==> config.mk <==
export PLATFORM = asap7
export DESIGN_NAME = spi_tx_feeder
export DESIGN_NICKNAME = d
export VERILOG_FILES = /design/src/rtl/spi_tx_feeder.sv
export SDC_FILE = /design/constraint.sdc
export NUM_CORES = 1
export LEC_CHECK = 0
export ABC_AREA = 1
export BUFFER_PORTS_ARGS = -buffer_cell BUFx2_ASAP7_75t_R
export CAP_MARGIN = 20
export CORE_UTILIZATION = 34
export CORNER = BC
export DETAILED_ROUTE_END_ITERATION = 12
export GPL_TIMING_DRIVEN = 0
export PLACE_DENSITY = 0.61
export SYNTH_ARGS = -nofsm -noshare
export SYNTH_HDL_FRONTEND = slang
export SYNTH_SLANG_ARGS = --single-unit
==> constraint.sdc <==
# times in ps, capacitances in fF
create_clock -name clk -period 730 [get_ports clk]
set_input_delay 109.5 -clock clk [delete_from_list [all_inputs] [get_ports clk]]
set_output_delay 109.5 -clock clk [all_outputs]
set_load 2 [all_outputs]
==> src/rtl/spi_tx_feeder.sv <==
// Byte FIFO and pacing FSM in front of the single-byte SPI transmitter.
// Define SPI_TX_FEEDER_STATS_EN to add the byte_cnt output.
module spi_tx_feeder #(
  parameter int          DEPTH      = 16,
  parameter int          GAP_CYCLES = 4,
  parameter logic [7:0]  DIV_RESET  = 8'd4
) (
  input  logic                     clk,
  input  logic                     rst,
  input  logic                     in_valid,
  input  logic [7:0]               in_data,
  output logic                     in_ready,
  input  logic                     flush,
  input  logic                     cfg_div_we,
  input  logic [7:0]               cfg_div,
  output logic                     tx_wr_en,
  output logic [7:0]               tx_wr_data,
  input  logic                     tx_wr_done,
  output logic [7:0]               tx_sclk_div,
  output logic                     busy,
  output logic [$clog2(DEPTH):0]   fifo_count,
  output logic                     overflow
`ifdef SPI_TX_FEEDER_STATS_EN
  ,
  output logic [15:0]              byte_cnt
`endif
);

  localparam int AW = $clog2(DEPTH);
  localparam int CW = AW + 1;
  localparam int GW = (GAP_CYCLES > 0) ? $clog2(GAP_CYCLES + 1) : 1;

  typedef enum logic [1:0] {
    IDLE,
    SEND,
    GAP
  } state_t;

  state_t        state, state_nxt;
  logic [GW-1:0] gap_cnt, gap_nxt;
  logic [7:0]    mem [DEPTH];
  logic [AW-1:0] wr_ptr, rd_ptr;
  logic [CW-1:0] count;
  logic          full, empty, push, pop;

  assign full     = (count == CW'(DEPTH));
  assign empty    = (count == '0);
  assign push     = in_valid & ~full & ~flush;
  // head must exist before the edge, so a byte is never popped as it lands
  assign pop      = (state == IDLE) & ~empty & ~flush;

  assign in_ready   = ~full;
  assign tx_wr_en   = (state == SEND) & ~tx_wr_done;
  assign busy       = (state != IDLE) | ~empty;
  assign fifo_count = count;

  always_comb begin
    state_nxt = state;
    gap_nxt   = gap_cnt;
    unique case (state)
      IDLE: begin
        if (pop) state_nxt = SEND;
      end
      SEND: begin
        if (tx_wr_done) begin
          if (GAP_CYCLES == 0) begin
            state_nxt = IDLE;
          end else begin
            state_nxt = GAP;
            gap_nxt   = GW'(GAP_CYCLES);
          end
        end
      end
      GAP: begin
        if (gap_cnt <= GW'(1)) state_nxt = IDLE;
        else gap_nxt = gap_cnt - GW'(1);
      end
      default: state_nxt = IDLE;
    endcase
  end

  always_ff @(posedge clk) begin
    if (!rst && push) mem[wr_ptr] <= in_data;
  end

  always_ff @(posedge clk) begin
    if (rst) begin
      state       <= IDLE;
      gap_cnt     <= '0;
      wr_ptr      <= '0;
      rd_ptr      <= '0;
      count       <= '0;
      tx_wr_data  <= 8'h00;
      tx_sclk_div <= DIV_RESET;
      overflow    <= 1'b0;
    end else begin
      state   <= state_nxt;
      gap_cnt <= gap_nxt;
      if (flush) begin
        wr_ptr   <= '0;
        rd_ptr   <= '0;
        count    <= '0;
        overflow <= 1'b0;
      end else begin
        if (push) wr_ptr <= wr_ptr + AW'(1);
        if (pop) rd_ptr <= rd_ptr + AW'(1);
        count <= count + CW'(push) - CW'(pop);
        if (in_valid && full) overflow <= 1'b1;
      end
      if (pop) tx_wr_data <= mem[rd_ptr];
      if (cfg_div_we && state == IDLE && empty)
        tx_sclk_div <= cfg_div;
    end
  end

`ifdef SPI_TX_FEEDER_STATS_EN
  always_ff @(posedge clk) begin
    if (rst) begin
      byte_cnt <= 16'h0000;
    end else if (state == SEND && tx_wr_done) begin
      if (byte_cnt != 16'hFFFF) byte_cnt <= byte_cnt + 16'd1;
    end
  end
`endif

endmodule

== Yosys cells after proc, flatten, opt, wreduce, memory -nomap -nowiden ==
Memories as Yosys holds them, arrays and structs flattened. A register that Yosys moved wholly into a read port is not among the register bits.
Cells that the tools add are included.
W data, S select, Z words.

* Flip-flop bits (word level): 27
* Input bits: 22
* Bits in writable memories: 128
* Memories: 1
* Output and inout bits: 25
* Word-level logic and storage cells: 52

* Reduce and logical (&&, ||, !) cells: 12
* Equality and inequality tests: 7
* Bitwise gates (word level): 10
* Magnitude comparators: 1
* Mux-type cells: 9
* Add/subtract/negate cells: 5

{| class="wikitable"
|+ Memories
! name !! words !! width !! rd ports !! clocked after memory_dff !! wr ports !! RTL line !! text
|-
| mem || 16 || 8 || 1 || 1 || 1 || 41 || <nowiki>logic [7:0] mem [DEPTH];</nowiki>
|}

{| class="wikitable"
|+ Operators by type and width
! operator !! count
|-
| $add A4 B1 Y4 const B || 2
|-
| $ne A2 B2 Y1 const B || 4
|-
| $mux W2 || 3
|-
| $mux W3 || 2
|-
| $pmux W2 S3 || 1
|-
| $pmux W3 S2 || 1
|-
| $reduce_and A3 Y1 || 2
|-
| $add A5 B1 Y5 || 1
|-
| $and A1 B1 Y1 || 5
|-
| $eq A5 B5 Y1 const B || 1
|-
| $logic_not A5 Y1 || 1
|-
| $sub A5 B1 Y5 || 1
|-
| $logic_and A1 B1 Y1 || 4
|-
| $not A1 Y1 || 4
|-
| $reduce_bool A2 Y1 || 2
|-
| $le A3 B1 Y1 const B || 1
|-
| $sub A3 B1 Y3 const B || 1
|-
| $eq A2 B1 Y1 const B || 1
|-
| $eq A2 B2 Y1 const B || 1
|-
| $logic_not A2 Y1 || 1
|-
| $mux W1 || 2
|-
| $reduce_or A2 Y1 || 1
|-
| $logic_not A1 Y1 || 1
|-
| $or A1 B1 Y1 || 1
|}

== Logic depth before layout (Yosys ltp) ==
Gate-level depths: netlist of run 1.

* Depth in word-level cells: 7
* Gate-level depth with buffers: 12
* Mapped depth without buffers: 11

== Least setup slack after synthesis of run 1 ==
Ideal clock, no wire load.

* Kind: input port to flip-flop
* Start: input port flush
* End: register count[4], in the netlist fifo_count[4]
* Path slack: 391.3 ps
* Arrival: 323.6 ps
* Required time: 714.9 ps
* Stages: 12
* Path buffers: 2
* Path through: INVx1 -> NAND3x1 -> INVx1 -> OAI21x1 -> BUFx2 -> BUFx2 -> NOR2x1 -> FAx1 -> NOR2x1 -> AOI21x1 -> AND2x2 -> OA21x2

* Longest elaborated chain between the ends: 4
* Elaborated cells between the ends (all ways): 6
* Those cells by class: add/sub: 2; bitwise: 3; reduce/logical: 1

{| class="wikitable"
|+ RTL lines
! what !! RTL line !! text
|-
| start, declared || 13 || <nowiki>input logic flush,</nowiki>
|-
| $not A1 Y1 || 48, 50 ||
|-
| $and A1 B1 Y1 || 48 || <nowiki>assign push = in_valid & ~full & ~flush;</nowiki>
|-
| $add A5 B1 Y5 || 107 || <nowiki>count <= count + CW'(push) - CW'(pop);</nowiki>
|-
| $sub A5 B1 Y5 || 107 ||
|-
| end signal, assigned || 107 ||
|-
| end, declared || 43 || <nowiki>logic [CW-1:0] count;</nowiki>
|}

Parallel ways exist; a longest one is shown, timed or not.
A chain may end at the register's enable or synchronous reset.

== Worst setup path in the final report of run 1 ==
* Start: register count[2], in the netlist fifo_count[2]
* End: register count[4], in the netlist fifo_count[4]

* Longest elaborated chain between the ends: 6
* Elaborated cells between the ends (all ways): 10
* Those cells by class: add/sub: 2; eq/ne: 1; bitwise: 6; reduce/logical: 1

{| class="wikitable"
|+ RTL lines
! what !! RTL line !! text
|-
| $eq A5 B5 Y1 || 46 || <nowiki>assign full = (count == CW'(DEPTH));</nowiki>
|-
| $not A1 Y1 || 48 ||
|-
| $and A1 B1 Y1 (2 in a row) || 48 ||
|-
| $add A5 B1 Y5 || 107 ||
|-
| $sub A5 B1 Y5 * || 107 ||
|}

Mark *: on every way between the ends. The rest lies on a longest branch, timed or not.

==> metrics.txt, run 1 <==
GRT Residual Overflow 0; Yosys cell types 31; Post-Synthesis Cells 949; M3 usage 0.161; die area 440 sq um; Worst Setup End Kind flop; GRT M2 Usage 0.194; most common flop cell mapped by yosys DFFHQNx1; drt drc 0; Area after DPL 129 sq um; Slew @ Worst Pin 119 ps; leakage power 93.4 nW; WS Path Type flop to flop; top cells by area, synth DFFHQNx1 39%, AO21x1 14%, OAI21x1 7.2%; synthesized flop and latch total 163; Setup Buffers After CTS 0; global-route layer with the greatest usage M2; Startpoint Class flop; Rows 69; layout net count 1028; share of layout cells above drive strength 1 0.252; CP endpoint fifo_count[4]$_SDFF_PP0_; CTS hold repair buffers 0; Slew headroom 0.627; dpl cells 1124; max-slew violation count 0; Core ar. 352 sq um; RePlAce Congestion 0.600; initial core utilization 0.348; Post-DP HPWL 2140 microns; M4 Use GR 0.0197; critical register-to-register path startpoint fifo_count[2]$_SDFF_PP0_; CTS Sinks 163; largest net degree at the start of global routing 17; Register Area 47.5 sq um; Tcrit/Tclk final 0.438; synthesized area per cell 0.129 sq um; Layout Cells excl Fill 1155; CP Launch Point fifo_count[2]$_SDFF_PP0_; Fin. Hold Viols 0; IO Port Bufs 37; most common library cell in the layout ignoring fill and taps AO21x1; routed vias/inst 7.28; Num CTS Buffers 17; Max-cap violations 0; post-synthesis simple-gate area fraction 0.195; Critical Path AT 377 ps; fill count 1697; area leader, netlist DFFHQNx1; die width 21.0 microns; area of the multi-input gates 64.7 sq um; Compound-Gate Fraction of Synth Area 0.329; global-route wire length before repair 4290 microns; die height 21.0 microns; pwr/cell area 6170 nW/um^2; Tot GR Track Use 0.0805; initial drt markers 200; crit-path max FO 10; synth warn 1; worst r2r path cells 11; HP Class flop to flop; antenna diode count 0; most frequent cells in the layout 200 x AO21x1, 163 x DFFHQNx1, 83 x NAND2x1; H-tree level count 4; RSZ-0062 raised after global routing false; reg-to-reg slack, setup 410 ps; buffer depth of the longest clock path 2; Synth Cell Area 122 sq um; IO Count 47; setup TNS 0 ps; ANT nets after route 0; Critical Path RT 787 ps; CTS tree built; Layout Skew 4.17 ps; status finished, final reports clean; Routed WL 2880 microns; vias in the first global route 7578; xor-xnor portion of the synthesized cell area 0.00262; final setup vio count 0; fmax 3.13 GHz; ys async rst share 0; post-synth top area share 0.388; routed via count 8404; sequential-to-total area share from yosys stat 0.388; Adder-Cell Fraction of Synth Area 0.00167; Peak supply drop 2350 uV; clock root cell BUFx4; Avg WL per Cell 2.49 microns; P&R area growth vs syn 10.8%; Pre-Repair DR Iteration Count 3; syn nets 972; clk slew on worst S/H paths 14 ps; FF-to-FF End fifo_count[4]$_SDFF_PP0_; Finished Cell Area 136 sq um; worst skew pair latency 65 ps; CTS resizes 0; largest family of logic cells by synthesized area compound AO/OA/AOI/OAI gates; clock period minus worst slack 320 ps
## power by group
part	internal (mW)	switching (mW)	total, mW
clock	0.203	0.147	0.351
sequential	0.362	0.0110	0.373
combinational	0.0468	0.0655	0.112
## sequential cells by signal, summed over array words and instances, names as in the netlist
signal and cells:
mem 128, tx_sclk_div 8, tx_wr_data 8, fifo_count 5, rd_ptr 4, wr_ptr 4, gap_cnt 3, state 2
overflow 1
## cells by family (layout without fill, tap and decap cells)
logic type,count (synthesis),count (layout)
adders and majority gates,1,1
DFF,163,163
AOI/OAI and AO/OA,402,402
xor gates and xnor gates,2,2
buffers and inverters,147,215
and+or+nand+nor,234,234
## through the flow
step / hold slack [ps] / util / setup slack, ps / total power, mW
global placement: 41.6 / 0.367 / 350 / 0.497
floorplan: 40.8 / - / 391 / 0.473
global route: 43.4 / 0.385 / 399 / 0.855
CTS: 42.4 / 0.385 / 408 / 0.839
detailed placement: 42.0 / 0.367 / 349 / 0.497
finish: 42.4 / 0.385 / 410 / 0.836
## cell type report
cell class / instances / area share
sequential: 163 / 0.350
multi-input combinational: 639 / 0.477
inverter: 78 / 0.0257
clock inverter: 9 / 0.0114
clock buffer: 22 / 0.0364
tap: 138 / 0.0297
buffer: 69 / 0.0497
timing repair buffer: 37 / 0.0199
## layer usage
layer,vias to the layer above,wire length (microns)
M1,3285,-
M2,4727,1230
M3,343,1410
M4,49,175
M5,0,58
M6,0,0
M7,-,0
## worst min-delay path by stage
stage | from | cells after the start | end
after floorplan | mem[10][0]$_DFFE_PP_ | 2 | mem[10][0]$_DFFE_PP_
after global placement | mem[11][5]$_DFFE_PP_ | 2 | mem[11][5]$_DFFE_PP_
after detailed placement | mem[11][5]$_DFFE_PP_ | 2 | mem[11][5]$_DFFE_PP_
after CTS | mem[11][5]$_DFFE_PP_ | 2 | mem[11][5]$_DFFE_PP_
after global routing | mem[1][2]$_DFFE_PP_ | 2 | mem[1][2]$_DFFE_PP_
final | mem[1][6]$_DFFE_PP_ | 2 | mem[1][6]$_DFFE_PP_
## synthesized netlist by cell type (4+ instances only)
library cell / n
NAND2x1: 83
NAND2x2: 12
NOR2x2: 5
OA21x2: 62
AND3x1: 24
BUFx3: 6
INVx1: 76
BUFx6f: 9
OAI21x1: 76
DFFHQNx1: 163
NOR2x1: 43
AND2x2: 31
BUFx2: 45
BUFx12f: 4
NAND3x1: 28
AO21x1: 200
AOI21x1: 60
## worst max-delay path, stage by stage, from the launching register on
cell,delay [ps]
DFFHQNx1,50
AND2x2,27
NAND2x1,16
OAI21x1,21
BUFx2,29
BUFx2,37
NOR2x1,22
FAx1,41
NOR2x1,18
AOI21x1,15
AND2x2,16
OA21x2,15
Note: power is estimated with default switching activity, not from simulation.
==> run 2: changes to the inputs <==
==> constraint.sdc (replaced) <==
# times in ps, capacitances in fF
create_clock -name clk -period 330 [get_ports clk]
set_input_delay 49.5 -clock clk [delete_from_list [all_inputs] [get_ports clk]]
set_output_delay 49.5 -clock clk [all_outputs]
set_load 2 [all_outputs]
==> metrics.txt, run 2 (synthesis results as in run 1) <==
status finished, final reports clean; leakage power 93.7 nW (+0.30%); Tcrit/Tclk final 0.956 (+0.518); Hold Slack 9.16 ps (-33.3 ps); total power draw 1.85 mW (+120%); die width 21.0 microns (unchanged); global-route wire length before repair 4300 microns (+0.26%); Slew @ Worst Pin 116 ps (-3.10 ps); area of the multi-input gates 64.7 sq um (unchanged); die height 21.0 microns (unchanged); max reg flops 128 (unchanged); biggest regs mem: 128 flops, tx_sclk_div: 8 flops, tx_wr_data: 8 flops; Setup Buffers After CTS 0 (unchanged); Max-cap violations 0 (unchanged); Avg WL per Cell 2.48 microns (-0.53%); Layout Cells excl Fill 1162 (+0.61%); buffer depth of the longest clock path 2 (unchanged); Tot GR Track Use 0.0806 (+0.000124); Startpoint Class flop; most common library cell in the layout ignoring fill and taps AO21x1; GRT Residual Overflow 0 (unchanged); Slew headroom 0.637 (+0.00968); worst skew pair latency 66 ps (about the same); fill count 1697 (unchanged); layout net count 1035 (+0.68%); crit-path max FO 10 (unchanged); antenna diode count 0 (unchanged); most frequent cells in the layout 200 x AO21x1, 163 x DFFHQNx1, 89 x BUFx2; P&R area growth vs syn 11.2%; CTS Sinks 163 (unchanged); H-tree level count 4 (unchanged); initial core utilization 0.348 (unchanged); CTS resizes 0 (unchanged); Critical Path AT 371 ps (-5 ps); initial drt markers 206 (+3.0%); Area after DPL 129 sq um (unchanged); Rows 69 (unchanged); Peak supply drop 5200 uV (+120%); CTS tree built; dpl cells 1124 (unchanged); register with the most flip-flops mem; clk slew on worst S/H paths 13 ps (about the same); RePlAce Congestion 0.600 (unchanged); ANT nets after route 0 (unchanged); Num CTS Buffers 17 (unchanged); share of layout cells above drive strength 1 0.257 (+0.00512); fmax 3.17 GHz (+1.4%); Post-DP HPWL 2140 microns (unchanged); largest net degree at the start of global routing 17 (unchanged); Place WS 6.15 ps (-342 ps); Critical Path RT 386 ps (-401 ps); HP Class primary input to flop; IO Port Bufs 37 (unchanged); PnR worst setup slack 14.6 ps (-396 ps); clock period minus worst slack 315 ps (-4.45 ps); RSZ-0062 raised after global routing false; Worst Setup End Kind flop; Finished Cell Area 136 sq um (+0.38%); max-slew violation count 0 (unchanged); Core Util, Final 0.387 (+0.00145); drt drc 0 (unchanged); Pre-Repair DR Iteration Count 3 (unchanged); IO Count 47 (unchanged); vias in the first global route 7619 (+0.54%); routed via count 8398 (-0.071%); Register Area 47.5 sq um (unchanged); final setup vio count 0 (unchanged); die area 440 sq um (unchanged); Routed WL 2880 microns (about the same); Core ar. 352 sq um (unchanged); setup TNS 0 ps (unchanged); Fin. Hold Viols 0 (unchanged); WS Path Type flop to flop; clock root cell BUFx4; Layout Skew 4.47 ps (+0.298 ps); routed vias/inst 7.23 (-0.67%); pwr/cell area 13600 nW/um^2 (+120%)
[run 2: changes by cell type in the layout (fill, tap and decap cells not counted)]
cell / change
BUFx2: +7
[run 2: timing repair]
| action | in CTS | in global routing |
|---|---|---|
| hold buffers | 7 | 0 |
| setup endpoints to repair | 0 | 1 |
| endpoints found under the hold margin | 7 | 0 |
[run 2: worst max-delay path: stages (launching register included)]
cell and delay [ps]:
DFFHQNx1 50, AND2x2 27, NAND2x1 16, OAI21x1 21
BUFx2 29, BUFx2 36, NOR2x1 20, FAx1 39
NOR2x1 18, AOI21x1 15, AND2x2 16, OA21x2 15
[run 2: layer usage]
metal / share of wire / routed length (microns) / global-route usage
M2: 0.42 / 1220 / 0.195
M6: 0 / 0 / 0
M4: 0.065 / 187 / 0.0189
M3: 0.49 / 1410 / 0.161
M7: 0 / 0 / 0
M5: 0.020 / 57 / 0.0159
[run 2: final cells by class]
type / count / share of cell area
Buffer: 69 / 0.0495
Clock buffer: 22 / 0.0363
Clock inverter: 9 / 0.0114
Inverter: 78 / 0.0256
Multi-Input combinational cell: 639 / 0.475
Sequential cell: 163 / 0.349
Tap cell: 138 / 0.0296
Timing Repair Buffer: 44 / 0.0236
[run 2: report_power, final]
group	internal [mW]	leakage, nW	total (mW)	switching (mW)
logic	0.105	65.3	0.250	0.145
clock network	0.449	5.54	0.774	0.325
registers	0.801	22.9	0.826	0.0245
total	1.36	93.7	1.85	0.495
[run 2: path summary, 6_finish.rpt]
| check | start | end | slack, ps | cells past startpoint |
|---|---|---|---|---|
| worst max-delay path | fifo_count[2]$_SDFF_PP0_ | fifo_count[4]$_SDFF_PP0_ | 15 | 11 |
| worst min-delay path | cfg_div[2] | tx_sclk_div[2]$_SDFFE_PP1P_ | 9 | 4 |
| worst max register to register | fifo_count[2]$_SDFF_PP0_ | fifo_count[4]$_SDFF_PP0_ | 15 | 11 |
| worst min register to register | mem[1][6]$_DFFE_PP_ | mem[1][6]$_DFFE_PP_ | 42 | 2 |
